[src/rtl/regfile_scoreboard.sv]
// Multi-read-port register file with per-register busy scoreboard and a sequential clear sweep.
// Optional macro REGFILE_WB_BYPASS_EN forwards same-cycle writeback data to reads and issue.
module regfile_scoreboard #(
  parameter int XLEN     = 32,
  parameter int NREGS    = 32,
  parameter int NRD      = 2,
  parameter int ZERO_REG = 1,
  localparam int AW      = $clog2(NREGS)
) (
  input  logic                clk,
  input  logic                rst_n,
  input  logic [NRD*AW-1:0]   rd_addr,
  output logic [NRD*XLEN-1:0] rd_data,
  output logic [NRD-1:0]      rd_busy,
  input  logic                issue_valid,
  input  logic [AW-1:0]       issue_rd,
  output logic                issue_ready,
  input  logic                wb_valid,
  input  logic [AW-1:0]       wb_rd,
  input  logic [XLEN-1:0]     wb_data,
  input  logic                clear_req,
  output logic                clear_busy,
  input  logic [AW-1:0]       dbg_sel,
  output logic [XLEN-1:0]     dbg_data
);

  typedef enum logic {IDLE, CLEAR} state_t;

  state_t          state;
  logic [XLEN-1:0] regs [NREGS];
  logic [NREGS-1:0] busy;
  logic [AW-1:0]   clr_cnt;

  logic wb_en;
  logic issue_wb_hit;
  logic issue_en;

  function automatic logic writable(input logic [AW-1:0] a);
    return !((ZERO_REG != 0) && (a == '0));
  endfunction

  assign wb_en = wb_valid && (state == IDLE) && writable(wb_rd);

  genvar gi;
  generate
    for (gi = 0; gi < NRD; gi++) begin : g_rd
      logic [AW-1:0] addr;
      logic          byp;
      assign addr = rd_addr[gi*AW +: AW];
`ifdef REGFILE_WB_BYPASS_EN
      assign byp = wb_en && (wb_rd == addr);
`else
      assign byp = 1'b0;
`endif
      assign rd_data[gi*XLEN +: XLEN] = byp ? wb_data : (writable(addr) ? regs[addr] : '0);
      assign rd_busy[gi]              = busy[addr] && !byp;
    end
  endgenerate

`ifdef REGFILE_WB_BYPASS_EN
  assign issue_wb_hit = wb_valid && (wb_rd == issue_rd);
`else
  assign issue_wb_hit = 1'b0;
`endif

  // A busy destination stalls issue (WAW) unless its writer retires this cycle.
  assign issue_ready = (state == IDLE) && !(busy[issue_rd] && !issue_wb_hit);
  assign issue_en    = issue_valid && issue_ready && writable(issue_rd);

  assign clear_busy = (state == CLEAR);
  assign dbg_data   = regs[dbg_sel];

  always_ff @(posedge clk or negedge rst_n) begin
    if (!rst_n) begin
      state   <= IDLE;
      clr_cnt <= '0;
      busy    <= '0;
      // NOTE: the array is reset explicitly because architectural state must read 0 after reset.
      for (int r = 0; r < NREGS; r++) regs[r] <= '0;
    end else begin
      case (state)
        IDLE: begin
          if (wb_en) begin
            regs[wb_rd] <= wb_data;
            busy[wb_rd] <= 1'b0;
          end
          // NOTE: later non-blocking assignments win, so a new issue overrides a same-cycle release
          // and a clear request overrides both.
          if (issue_en) busy[issue_rd] <= 1'b1;
          if (clear_req) begin
            state   <= CLEAR;
            busy    <= '0;
            clr_cnt <= AW'((ZERO_REG != 0) ? 1 : 0);
          end
        end
        CLEAR: begin
          regs[clr_cnt] <= '0;
          clr_cnt       <= clr_cnt + AW'(1);
          if (clr_cnt == AW'(NREGS - 1)) state <= IDLE;
        end
        default: state <= IDLE;
      endcase
    end
  end

endmodule
[config.mk]
export PLATFORM = asap7
export DESIGN_NAME = regfile_scoreboard
export DESIGN_NICKNAME = d
export VERILOG_FILES = /design/src/rtl/regfile_scoreboard.sv
export SDC_FILE = /design/constraint.sdc
export NUM_CORES = 2
export LEC_CHECK = 0
export BUFFER_PORTS_ARGS = -buffer_cell BUFx2_ASAP7_75t_R
export CELL_PAD_IN_SITES_DETAIL_PLACEMENT = 1
export CELL_PAD_IN_SITES_GLOBAL_PLACEMENT = 1
export CORE_MARGIN = 1
export CORE_UTILIZATION = 39
export CORNER = BC
export DETAILED_ROUTE_END_ITERATION = 8
export HOLD_SLACK_MARGIN = 10.0
export PLACE_DENSITY_LB_ADDON = 0.2
export SYNTH_ARGS = -nofsm -noshare
export SYNTH_HDL_FRONTEND = slang
export SYNTH_SLANG_ARGS = --single-unit
[constraint.sdc]
# times in ps, capacitances in fF
create_clock -name clk -period 307 [get_ports clk]
set_clock_uncertainty 10 [all_clocks]
set_input_delay 61.4 -clock clk [delete_from_list [all_inputs] [get_ports clk]]
set_output_delay 61.4 -clock clk [all_outputs]
set_load 5 [all_outputs]
[asap7_excerpts/config.mk]
# Excerpt of asap7/config.mk
# The design's config.mk overrides what is set with ?=.
export DONT_USE_CELLS          = *x1p*_ASAP7* *xp*_ASAP7*
export DONT_USE_CELLS          += SDF* ICG*
export IO_PLACER_H             ?= M4
export IO_PLACER_V             ?= M5
export MIN_ROUTING_LAYER       ?= M2
export MIN_CLK_ROUTING_LAYER   ?= M4
export MAX_ROUTING_LAYER       ?= M7
[asap7_excerpts/tech.lef]
# Excerpt of asap7/lef/asap7_tech_1x_201209.lef
LAYER M2
  TYPE ROUTING ;
  DIRECTION HORIZONTAL ;
  WIDTH 0.018 ;
  PITCH 0.045 0.036 ;
END M2
LAYER M3
  TYPE ROUTING ;
  DIRECTION VERTICAL ;
  PITCH 0.036 ;
  WIDTH 0.018 ;
END M3
LAYER M4
  TYPE ROUTING ;
  DIRECTION HORIZONTAL ;
  PITCH 0.048 ;
  WIDTH 0.024 ;
END M4
LAYER M5
  TYPE ROUTING ;
  DIRECTION VERTICAL ;
  PITCH 0.048 ;
  WIDTH 0.024 ;
END M5
LAYER M6
  TYPE ROUTING ;
  DIRECTION HORIZONTAL ;
  PITCH 0.064 ;
  WIDTH 0.032 ;
END M6
LAYER M7
  TYPE ROUTING ;
  DIRECTION VERTICAL ;
  PITCH 0.064 ;
  WIDTH 0.032 ;
  TYPE ROUTING ;
  DIRECTION VERTICAL ;
END M7
# Excerpt of asap7/lef/asap7sc7p5t_28_R_1x_220121a.lef
SITE asap7sc7p5t
  CLASS CORE ;
  SIZE 0.054 BY 0.270 ;
END asap7sc7p5t
[asap7_excerpts/setRC.tcl]
# Excerpt of asap7/setRC.tcl
# Resistance in kohm and capacitance in fF, per um of wire. Final timing uses extracted values instead.
set_layer_rc -layer M2 -resistance 4.62311E-02 -capacitance 1.84542E-01
set_layer_rc -layer M3 -resistance 3.63251E-02 -capacitance 1.53955E-01
set_layer_rc -layer M4 -resistance 2.03083E-02 -capacitance 1.89434E-01
set_layer_rc -layer M5 -resistance 1.93005E-02 -capacitance 1.71593E-01
set_layer_rc -layer M6 -resistance 1.18619E-02 -capacitance 1.76146E-01
set_layer_rc -layer M7 -resistance 1.25311E-02 -capacitance 1.47030E-01
set_wire_rc -signal -resistance 3.23151E-02 -capacitance 1.73323E-01
set_wire_rc -clock -resistance 5.13971E-02 -capacitance 1.44549E-01
[asap7_excerpts/cells.lib]
/* Excerpt of the cell library that the flow read, with its values unchanged. It holds, for a
   selection of cell families, the type with the most instances after synthesis. Some cells of the
   worst setup path after layout are included. Delay tables are given for some arcs of that path,
   cut to the rows and columns near its slews and loads. Where several tables fit an arc's edges,
   the slowest sets its delay; tables that set no delay on this path are left out. All files have
   the units and conditions of the first. Everything else is left out. */
/* asap7/lib/NLDM/asap7sc7p5t_AO_RVT_FF_nldm_211120.lib.gz */
library (asap7sc7p5t_AO_RVT_FF_nldm_211120) {
  delay_model : table_lookup;
  capacitive_load_unit (1,ff);
  leakage_power_unit : "1pW";
  time_unit : "1ps";
  voltage_unit : "1V";
  nom_temperature : 0;
  nom_voltage : 0.77;
  operating_conditions (PVT_0P77V_0C) {
    process : 1;
    temperature : 0;
    voltage : 0.77;
  }
  lu_table_template (delay_template_7x7_x1) {
    variable_1 : input_net_transition;
    variable_2 : total_output_net_capacitance;
  }
  cell (AO21x1_ASAP7_75t_R) {
    area : 0.08748;
    pin (Y) {
      direction : output;
      function : "(A1 * A2) + (B)";
      max_capacitance : 46.08;
      timing () {
        related_pin : "A1";
        timing_sense : positive_unate;
        timing_type : combinational;
        cell_rise (delay_template_7x7_x1) {
          index_1 ("5, 10, 20");
          index_2 ("0.72, 1.44");
          values ( \
            "12.3055, 14.5756", \
            "13.1817, 15.4555", \
            "14.6324, 16.9478" \
          );
        }
      }
    }
    pin (A1) {
      direction : input;
      capacitance : 0.620008;
      rise_capacitance : 0.620008;
      fall_capacitance : 0.611597;
    }
    pin (A2) {
      direction : input;
      capacitance : 0.634173;
      rise_capacitance : 0.634173;
      fall_capacitance : 0.634001;
    }
    pin (B) {
      direction : input;
      capacitance : 0.634463;
      rise_capacitance : 0.626818;
      fall_capacitance : 0.634463;
    }
  }
}
/* asap7/lib/NLDM/asap7sc7p5t_INVBUF_RVT_FF_nldm_220122.lib.gz */
library (asap7sc7p5t_INVBUF_RVT_FF_nldm_211120) {
  lu_table_template (delay_template_7x7_x1) {
    variable_1 : input_net_transition;
    variable_2 : total_output_net_capacitance;
  }
  cell (BUFx3_ASAP7_75t_R) {
    area : 0.08748;
    pin (Y) {
      direction : output;
      function : "A";
      max_capacitance : 92.16;
      timing () {
        related_pin : "A";
        timing_sense : positive_unate;
        timing_type : combinational;
        cell_rise (delay_template_7x7_x1) {
          index_1 ("20, 40");
          index_2 ("2.88, 5.76, 11.52");
          values ( \
            "17.495, 20.3944, 25.6585", \
            "21.1285, 24.0605, 29.4169" \
          );
        }
        cell_fall (delay_template_7x7_x1) {
          index_1 ("80, 160");
          index_2 ("5.76, 11.52");
          values ( \
            "32.795, 37.8172", \
            "42.1467, 47.4446" \
          );
        }
      }
    }
    pin (A) {
      direction : input;
      capacitance : 0.693513;
      rise_capacitance : 0.693366;
      fall_capacitance : 0.693513;
    }
  }
  cell (INVx1_ASAP7_75t_R) {
    area : 0.04374;
    leakage_power () {
      value : 32.6162;
    }
    pin (Y) {
      direction : output;
      function : "!A";
      max_capacitance : 46.08;
    }
    pin (A) {
      direction : input;
      capacitance : 0.683716;
      rise_capacitance : 0.683678;
      fall_capacitance : 0.683716;
    }
  }
}
/* asap7/lib/NLDM/asap7sc7p5t_OA_RVT_FF_nldm_211120.lib.gz */
library (asap7sc7p5t_OA_RVT_FF_nldm_211120) {
  lu_table_template (delay_template_7x7_x1) {
    variable_1 : input_net_transition;
    variable_2 : total_output_net_capacitance;
  }
  cell (OA211x2_ASAP7_75t_R) {
    area : 0.11664;
    leakage_power () {
      value : 109.87;
    }
    pin (Y) {
      direction : output;
      function : "(A1 * B * C) + (A2 * B * C)";
      max_capacitance : 92.16;
      timing () {
        related_pin : "B";
        timing_sense : positive_unate;
        timing_type : combinational;
        when : "(A1 * !A2 * C)";
        cell_rise (delay_template_7x7_x1) {
          index_1 ("5, 10, 20");
          index_2 ("1.44, 2.88");
          values ( \
            "19.9853, 22.859", \
            "21.0047, 23.8775", \
            "23.1398, 26.0131" \
          );
        }
      }
    }
    pin (A1) {
      direction : input;
      capacitance : 0.541166;
      rise_capacitance : 0.536639;
      fall_capacitance : 0.541166;
    }
    pin (A2) {
      direction : input;
      capacitance : 0.570419;
      rise_capacitance : 0.570067;
      fall_capacitance : 0.570419;
    }
    pin (B) {
      direction : input;
      capacitance : 0.437017;
      rise_capacitance : 0.437017;
      fall_capacitance : 0.430291;
    }
    pin (C) {
      direction : input;
      capacitance : 0.447261;
      rise_capacitance : 0.447261;
      fall_capacitance : 0.439142;
    }
  }
}
/* asap7/lib/NLDM/asap7sc7p5t_SIMPLE_RVT_FF_nldm_211120.lib.gz */
library (asap7sc7p5t_SIMPLE_RVT_FF_nldm_250407) {
  lu_table_template (delay_template_7x7) {
    variable_1 : input_net_transition;
    variable_2 : total_output_net_capacitance;
  }
  cell (AND4x1_ASAP7_75t_R) {
    area : 0.10206;
    pin (Y) {
      direction : output;
      function : "(A * B * C * D)";
      max_capacitance : 46.08;
      timing () {
        related_pin : "D";
        timing_sense : positive_unate;
        timing_type : combinational;
        cell_rise (delay_template_7x7) {
          index_1 ("10, 20");
          index_2 ("1.44, 2.88");
          values ( \
            "25.022, 29.858", \
            "26.0617, 30.894" \
          );
        }
      }
    }
    pin (A) {
      direction : input;
      capacitance : 0.65759;
      rise_capacitance : 0.656388;
      fall_capacitance : 0.65759;
    }
    pin (B) {
      direction : input;
      capacitance : 0.613859;
      rise_capacitance : 0.613859;
      fall_capacitance : 0.603316;
    }
    pin (C) {
      direction : input;
      capacitance : 0.612111;
      rise_capacitance : 0.612111;
      fall_capacitance : 0.600632;
    }
    pin (D) {
      direction : input;
      capacitance : 0.630056;
      rise_capacitance : 0.630056;
      fall_capacitance : 0.617848;
    }
  }
  cell (NAND2x1_ASAP7_75t_R) {
    area : 0.08748;
    cell_leakage_power : 73.0228;
    leakage_power () {
      value : 73.0228;
    }
    pin (Y) {
      direction : output;
      function : "(!A) + (!B)";
      max_capacitance : 46.08;
      timing () {
        related_pin : "B";
        timing_sense : negative_unate;
        timing_type : combinational;
        cell_rise (delay_template_7x7) {
          index_1 ("10, 20, 40, 80");
          index_2 ("0.72, 1.44, 2.88");
          values ( \
            "7.80387, 9.91639, 13.8902", \
            "10.0462, 12.84, 17.2648", \
            "13.3297, 16.99, 22.7989", \
            "18.2496, 23.0692, 30.6842" \
          );
        }
      }
    }
    pin (A) {
      direction : input;
      capacitance : 1.07898;
      rise_capacitance : 1.07898;
      fall_capacitance : 1.04531;
    }
    pin (B) {
      direction : input;
      capacitance : 1.08055;
      rise_capacitance : 1.07894;
      fall_capacitance : 1.08055;
    }
  }
  cell (OR3x1_ASAP7_75t_R) {
    area : 0.08748;
    pin (Y) {
      direction : output;
      function : "(A) + (B) + (C)";
      max_capacitance : 46.08;
      timing () {
        related_pin : "C";
        timing_sense : positive_unate;
        timing_type : combinational;
        cell_rise (delay_template_7x7) {
          index_1 ("5, 10, 20");
          index_2 ("0.72, 1.44");
          values ( \
            "10.8984, 13.0172", \
            "12.4113, 14.5187", \
            "14.7393, 16.8763" \
          );
        }
      }
    }
    pin (A) {
      direction : input;
      capacitance : 0.653695;
      rise_capacitance : 0.653695;
      fall_capacitance : 0.652467;
    }
    pin (B) {
      direction : input;
      capacitance : 0.613187;
      rise_capacitance : 0.60146;
      fall_capacitance : 0.613187;
    }
    pin (C) {
      direction : input;
      capacitance : 0.646268;
      rise_capacitance : 0.633163;
      fall_capacitance : 0.646268;
    }
  }
}
Word-level counts from Yosys, hierarchy flattened:

Cells that the tools add are included.

* $mul: 0
* divide/modulo/power cells: 0
* bitwise operators: 11
* multiplexer cells: 37
* shifts and indexed selects: 0
* reductions and logical operators: 16
* magnitude comparators: 13
* add/subtract/negate cells: 1
* equality and inequality tests: 3

Operator list (count)
* case mux 1024 bit (2 select lines): 1
* AND 1024 bit: 1
* bitwise mux 1024 bit: 1
* 2-to-1 mux 1024 bit: 1
* NOT 1024 bit: 1
* binary-select mux 32 bit (select 5 bit): 3
* 2-to-1 mux 32 bit: 14
* demux 32 bit (select 5 bit): 2
* AND 32 bit: 1
* NOT 32 bit: 1
* OR 32 bit: 1
* >= comparator 6 bit (second input constant): 5
* NOT 5 -> 6 bit: 5
* < comparator 5 x 6 -> 1 bit (second input constant): 4
* logical NOT 5 bit: 4
* binary-select mux 1 bit (select 5 bit): 3
* < comparator 6 x 1 -> 1 bit (second input constant): 2
* demux 1 bit (select 5 bit): 2
* >= comparator 5 x 1 -> 1 bit (second input constant): 2
* case mux 5 bit (2 select lines): 1
* logical AND 1 bit: 9
* 2-to-1 mux 1 bit: 7
* adder 5 x 1 -> 5 bit (second input constant): 1
* == test 5 bit (second input constant): 1
* other kinds (5): 8

* register bits after elaboration: 1062
* RAM bits: 0
* memories kept: 0
* memory bits (read-only): 0
* bits in latches: 0

Logic depth before layout (Yosys ltp):

* depth after elaboration: 11
* depth in mapped cells: 11
* mapped depth without buffers: 6

Least setup slack after synthesis:

Ideal clock, no wire load.

* path type: input -> output
* start: in rd_addr[1]
* end: out rd_busy[0]
* stages: 10
* slack: 4.3 ps
* data required time: 235.6 ps
* arrival time: 231.3 ps
* path buffers: 4
* cells stage by stage: BUFx3 -> BUFx6f -> BUFx4f -> BUFx3 -> NAND2x1 -> OA211x2 -> OA21x2 -> AO21x1 -> AO21x1 -> OA21x2

* longest elaborated chain between the ends: 2

RTL lines
* start, declared: RTL line 12 `input logic [NRD*AW-1:0] rd_addr,`
* binary-select mux 1 bit (select 5 bit): RTL line 56 `assign rd_busy[gi] = busy[addr] && !byp;`
* 2-to-1 mux 1 bit (not written as such): RTL line 56
* end, declared: RTL line 14 `output logic [NRD-1:0] rd_busy,`

No other way between the ends. The select of a mux whose other input is x is not followed.

Worst setup path after layout:

* start: in rd_addr[6]
* end: out rd_data[40]

* longest elaborated chain between the ends: 5
* elaborated cells between the ends (all ways): 6
* those cells by class: mux: 4; bitwise: 1; reduce/logical: 1

RTL lines
* NOT 5 -> 6 bit (not written as such): RTL line 55 `assign rd_data[gi*XLEN +: XLEN] = byp ? wb_data : (writable(addr) ? regs[addr] : '0);`
* binary-select mux 32 bit (select 5 bit): RTL line 55
* 2-to-1 mux 32 bit (not written as such) (2 in a row): RTL line 55
* 2-to-1 mux 32 bit *: RTL line 55
* end, declared: RTL line 13 `output logic [NRD*XLEN-1:0] rd_data,`

Every way passes the cells marked *; elsewhere a longest branch is shown, timed or not. The select of a mux whose other input is x is not followed.

Cells and area after synthesis, for the excerpt's cell types:

Instances and area
* NAND2x1: count 1556, area of all instances 136.119 µm²
* OA211x2: count 1552, area of all instances 181.025 µm²
* INVx1: count 1073, area of all instances 46.933 µm²
* OR3x1: count 850, area of all instances 74.358 µm²
* AO21x1: count 344, area of all instances 30.093 µm²
* AND4x1: count 65, area of all instances 6.634 µm²
* BUFx3: count 53, area of all instances 4.636 µm²
* types not in the excerpt (22): count 3648, area of all instances 652.440 µm²
* all cells: count 9141, area of all instances 1132.239 µm²

Worst setup path after layout, arc by arc:

With extracted wires. A load is pins plus wire; the timer also models wire resistance, so a delay can differ from the table's value at that load.

* path type: input -> output
* arrival at the input port: 61.4 ps

Arcs
* BUFx10: pins A -> Y, transitions fall -> fall, wire delay to the input 0.4 ps, input slew 1.1 ps, load 28.10 fF, cell delay 17.9 ps, output arrival 79.6 ps
* BUFx12f: pins A -> Y, transitions fall -> fall, wire delay to the input 10.1 ps, input slew 38.0 ps, load 13.13 fF, cell delay 21.2 ps, output arrival 110.9 ps
* BUFx12f: pins A -> Y, transitions fall -> fall, wire delay to the input 5.9 ps, input slew 21.8 ps, load 33.62 fF, cell delay 18.0 ps, output arrival 134.8 ps
* BUFx3: pins A -> Y, transitions fall -> fall, wire delay to the input 26.1 ps, input slew 82.4 ps, load 9.05 fF, cell delay 35.4 ps, output arrival 196.2 ps
* NAND2x1: pins B -> Y, transitions fall -> rise, wire delay to the input 0.4 ps, input slew 21.5 ps, load 0.59 fF, cell delay 9.8 ps, output arrival 206.4 ps
* OA211x2: pins B -> Y, transitions rise -> rise, wire delay to the input 0.1 ps, input slew 13.8 ps, load 0.78 fF, cell delay 20.5 ps, output arrival 226.9 ps
* OR3x1: pins C -> Y, transitions rise -> rise, wire delay to the input 0.1 ps, input slew 8.3 ps, load 1.09 fF, cell delay 12.9 ps, output arrival 239.9 ps
* AO21x1: pins A1 -> Y, transitions rise -> rise, wire delay to the input 0.1 ps, input slew 9.4 ps, load 1.26 fF, cell delay 14.7 ps, output arrival 254.8 ps
* AND4x1: pins D -> Y, transitions rise -> rise, wire delay to the input 0.2 ps, input slew 10.8 ps, load 2.40 fF, cell delay 28.1 ps, output arrival 283.0 ps
* BUFx3: pins A -> Y, transitions rise -> rise, wire delay to the input 0.6 ps, input slew 20.8 ps, load 5.26 fF, cell delay 19.8 ps, output arrival 303.4 ps

* arrival time: 304.0 ps
* data required time: 235.6 ps
* slack: -68.4 ps

==> metrics.txt <==
# TYPE chip_impl_metric gauge
chip_impl_metric{name="syn_area_per_cell",unit="sq um"} 0.124
chip_impl_metric{name="critical_path.max_stage_delay",unit="ps"} 35
chip_impl_info{name="ys_top_cells_by_area",value="DFFASRHQNx1_ASAP7_75t_R 36%, OA211x2_ASAP7_75t_R 16%, NAND2x1_ASAP7_75t_R 12%"} 1
chip_impl_metric{name="layout.filler_cells",unit=""} 18800
chip_impl_metric{name="drt_iter0_drc",unit=""} 3673
chip_impl_metric{name="worst_slew_margin_rel",unit=""} 0.161
chip_impl_metric{name="post_synthesis_share_of_cell_area_spent_on_full_adders_half_adders_and_majority_gates",unit=""} 0
chip_impl_info{name="critPathLaunch",value="rd_addr[6]"} 1
chip_impl_info{name="crit_family",value="buffers and inverters"} 1
chip_impl_metric{name="drt_drc_violations_left",unit=""} 0
chip_impl_info{name="grt_setup_unrepaired",value="true"} 1
chip_impl_metric{name="viasPerCell",unit=""} 9.70
chip_impl_info{name="cell_types_with_the_highest_counts_after_synthesis",value="1556 x NAND2x1_ASAP7_75t_R, 1552 x OA211x2_ASAP7_75t_R, 1073 x INVx1_ASAP7_75t_R"} 1
chip_impl_metric{name="area_after_detailed_placement",unit="sq um"} 1220
chip_impl_metric{name="synth.cell_area",unit="sq um"} 1130
chip_impl_metric{name="seq_area",unit="sq um"} 403
chip_impl_info{name="dominantRegCellSynth",value="DFFASRHQNx1_ASAP7_75t_R"} 1
chip_impl_metric{name="cap_viol_max_count",unit=""} 0
chip_impl_info{name="clock_tree.root_cell",value="BUFx16f_ASAP7_75t_R"} 1
chip_impl_metric{name="cts_buffer_depth",unit=""} 3
chip_impl_info{name="timing.hold.worst.start",value="wb_rd[2]"} 1
chip_impl_metric{name="drt_wl_total",unit="um"} 48500
chip_impl_metric{name="pwr-share-seq",unit=""} 0.275
chip_impl_metric{name="synth_async_sr_flop_share",unit=""} 1.00
chip_impl_metric{name="min_period_over_period",unit=""} 1.22
chip_impl_metric{name="switching_power",unit="W"} 0.00526
chip_impl_metric{name="power_density",unit="nW/um^2"} 10800
chip_impl_metric{name="cts.clk_slew.worst_paths",unit="ps"} 16
chip_impl_metric{name="fmax",unit="MHz"} 2660
chip_impl_metric{name="ys_types",unit=""} 29
chip_impl_metric{name="inserted_clock_buffers",unit=""} 61
chip_impl_info{name="element_type_at_the_critical_path_start",value="primary input"} 1
chip_impl_metric{name="grt.overflow.total",unit=""} 0
chip_impl_metric{name="via_count",unit=""} 108000
chip_impl_info{name="dominant_combinational_cell_family_by_area_after_synthesis",value="compound AO/OA/AOI/OAI gates"} 1
chip_impl_info{name="violated_checks",value="negative setup slack"} 1
chip_impl_metric{name="internal_power",unit="W"} 0.00876
chip_impl_metric{name="top_level_ports",unit=""} 162
chip_impl_metric{name="ant_nets",unit=""} 0
chip_impl_metric{name="critPathBufInv",unit=""} 5
chip_impl_info{name="slowest_stage",value="BUFx3_ASAP7_75t_R"} 1
chip_impl_metric{name="final_weighted_congestion_of_routability_driven_global_placement",unit=""} 0.627
chip_impl_info{name="yosys.area.top_type",value="DFFASRHQNx1_ASAP7_75t_R"} 1
chip_impl_metric{name="die_width",unit="um"} 55.9
chip_impl_metric{name="htreeDepth",unit=""} 2
chip_impl_metric{name="clock_latency",unit="ps"} 86
chip_impl_metric{name="timing.final.max_slew_violations",unit=""} 0
chip_impl_info{name="result_of_the_run",value="finished with violations"} 1
chip_impl_metric{name="num_rows",unit=""} 199
chip_impl_metric{name="switching_share",unit=""} 0.375
chip_impl_metric{name="area_occupied_by_multi_input_gates",unit="sq um"} 605
chip_impl_metric{name="synthesis.yosys.warnings",unit=""} 1
chip_impl_metric{name="total_leakage_power",unit="nW"} 792
chip_impl_metric{name="initial_core_util",unit=""} 0.391
chip_impl_metric{name="timing.final.setup_violations",unit=""} 99
chip_impl_metric{name="grt_pass1_vias",unit=""} 90400
chip_impl_metric{name="synth_top_cell_area_share",unit=""} 0.356
chip_impl_metric{name="die_y",unit="um"} 55.9
chip_impl_metric{name="post_route_cells_drive_above_1_share",unit=""} 0.302
chip_impl_metric{name="critical_path_arrival",unit="ps"} 304
chip_impl_metric{name="dpl.hpwl",unit="um"} 32300
chip_impl_info{name="synth_most_common_cell",value="NAND2x1_ASAP7_75t_R"} 1
chip_impl_metric{name="synth_seq_cells",unit=""} 1062
chip_impl_metric{name="worst_path_required_time",unit="ps"} 236
chip_impl_metric{name="fraction_of_the_mapped_netlist_area_in_simple_logic_gates",unit=""} 0.229
chip_impl_info{name="endpoint_kind",value="output pin"} 1
chip_impl_info{name="min-delay-path-class",value="in2reg"} 1
chip_impl_metric{name="power_frac_comb",unit=""} 0.352
chip_impl_metric{name="finalCriticalPeriod",unit="ps"} 375
chip_impl_info{name="reg2reg_from",value="clear_busy"} 1
chip_impl_metric{name="tightestPinTransition",unit="ps"} 269
chip_impl_metric{name="worst_slack",unit="ps"} -68.4
chip_impl_metric{name="flow.area_growth_from_synthesis",unit="%"} 14.6
chip_impl_metric{name="synth_compound_area_frac",unit=""} 0.304
chip_impl_metric{name="post_drt_wl_per_cell",unit="um"} 4.35
chip_impl_metric{name="hold_viol",unit=""} 0
chip_impl_metric{name="post-place-ws",unit="ps"} -59.3
chip_impl_metric{name="grt_max_degree",unit=""} 85
chip_impl_metric{name="dieArea",unit="sq um"} 3120
chip_impl_metric{name="sinks_on_clock_net",unit=""} 1062
chip_impl_metric{name="p_clk_frac",unit=""} 0.373
chip_impl_metric{name="synth_xor_xnor_area_share",unit=""} 0.000283
chip_impl_metric{name="finish.net_count",unit=""} 10600
chip_impl_info{name="cts_tree",value="done"} 1
chip_impl_metric{name="synth.yosys.seq_area_share",unit=""} 0.356
chip_impl_metric{name="core_area",unit="sq um"} 2890
chip_impl_metric{name="track_usage",unit=""} 0.175
chip_impl_metric{name="grt_pass1_wl",unit="um"} 65000
chip_impl_metric{name="first_drt_pass_iteration_count",unit=""} 7
chip_impl_info{name="path_class",value="in2out"} 1
chip_impl_metric{name="antenna_cells_inserted",unit=""} 0
chip_impl_metric{name="rrSetupSlack",unit="ps"} 4
chip_impl_metric{name="post_synth_inst_count",unit=""} 9141
chip_impl_metric{name="peakVddDrop",unit="mV"} 9.23
chip_impl_metric{name="fin_area",unit="sq um"} 1300
chip_impl_info{name="cells_along_the_critical_path",value="BUFx10 -> BUFx12f -> BUFx12f -> BUFx3 -> NAND2x1 -> OA211x2 -> OR3x1 -> AO21x1 -> AND4x1 -> BUFx3"} 1
chip_impl_metric{name="critPathMaxFanout",unit=""} 25
chip_impl_metric{name="io_buffers",unit=""} 161
[registers in the layout, indices dropped and copies added (netlist names)]
register	count
regs	1024
clear_busy	1
busy	32
clr_cnt	5
[worst reg2reg max path: cells and delay by family, from the launching register on]
family	cells	stage delay, ps
AO/OA/AOI/OAI	1	55
AND/OR/NAND/NOR	4	84
flip-flops	1	50
buffers and inverters	3	92
[stage by stage]
step / util / hold slack [ps] / power [W] / TNS [ps] / cells
3_5_place_dp: 0.422 / 29.5 / 0.00848 / -4831 / 10700
5_1_grt: 0.449 / 18.4 / 0.0143 / -5638 / 11100
4_1_cts: 0.443 / 10.3 / 0.0138 / -6048 / 11100
3_3_place_gp: 0.422 / 27.8 / 0.00843 / -4913 / 10700
6_report: 0.449 / 26.7 / 0.0140 / -5094 / 11100
2_1_floorplan: - / 26.9 / 0.00715 / 0 / 10200
[layer usage]
| layer | GRT usage | vias up | routed length [um] |
|---|---|---|---|
| M3 | 0.362 | 10700 | 23700 |
| M5 | 0.0341 | 20 | 1440 |
| M7 | 0 | - | 0 |
| M1 | - | 34400 | - |
| M4 | 0.0623 | 816 | 7860 |
| M2 | 0.395 | 62200 | 15400 |
| M6 | 0.000468 | 0 | 18 |
[cell families after synthesis]
| kind of cell | count (synthesis) |
|---|---|
| buf+inv | 2132 |
| flops | 1062 |
| simple gates | 2945 |
| compound gates | 2999 |
| other cells | 1 |
| xor+xnor | 2 |
[layout make-up]
cell class                      instances  area share
Multi-Input combinational cell       5946       0.466
Sequential cell                      1062       0.310
Timing Repair Buffer                 1287       0.112
Inverter                             1074      0.0364
Tie cell                             1062      0.0358
Clock buffer                           91      0.0245
Tap cell                              599      0.0135
Clock inverter                         19     0.00136
[power groups by stage]
stage                     clock (W)  combinational, W  sequential [W]
after floorplan                   0           0.00324         0.00391
after global placement            0           0.00447         0.00396
after detailed placement          0           0.00451         0.00396
after CTS                   0.00521           0.00474         0.00386
after global routing        0.00537           0.00505         0.00387
final                       0.00522           0.00494         0.00386
[path summary, 6_finish.rpt]
check,endpoint,cells past startpoint
max in group asynchronous,regs[469],7
max reg2reg,regs[521],8
min in group asynchronous,regs[276],6
min reg2reg,busy[28],1
max,rd_data[40],10
min,regs[222],4
[timing repair]
| action | 4_1_cts | 5_1_grt |
|---|---|---|
| cloned | 0 | 27 |
| pin swaps | 204 | 144 |
| endpoints found under the hold margin | 1378 | 0 |
| setup endpoints to repair | 100 | 103 |
| hold buffers | 92 | 0 |
| gates resized for setup | 254 | 156 |
| setup buffers | 165 | 49 |
[cells in the final DEF, fill, tap and decap left out, types with 338 or more instances in the layout]
master	Yosys	layout
TIEHIx1_ASAP7_75t_R	1	1062
BUFx6f_ASAP7_75t_R	11	393
NAND2x1_ASAP7_75t_R	1556	1553
OA211x2_ASAP7_75t_R	1552	1552
OR3x1_ASAP7_75t_R	850	803
AO22x1_ASAP7_75t_R	398	398
DFFASRHQNx1_ASAP7_75t_R	1062	1062
BUFx3_ASAP7_75t_R	53	657
INVx1_ASAP7_75t_R	1073	1065
AO21x1_ASAP7_75t_R	344	338
AO32x1_ASAP7_75t_R	582	582
(Power assumes the default switching activity.)
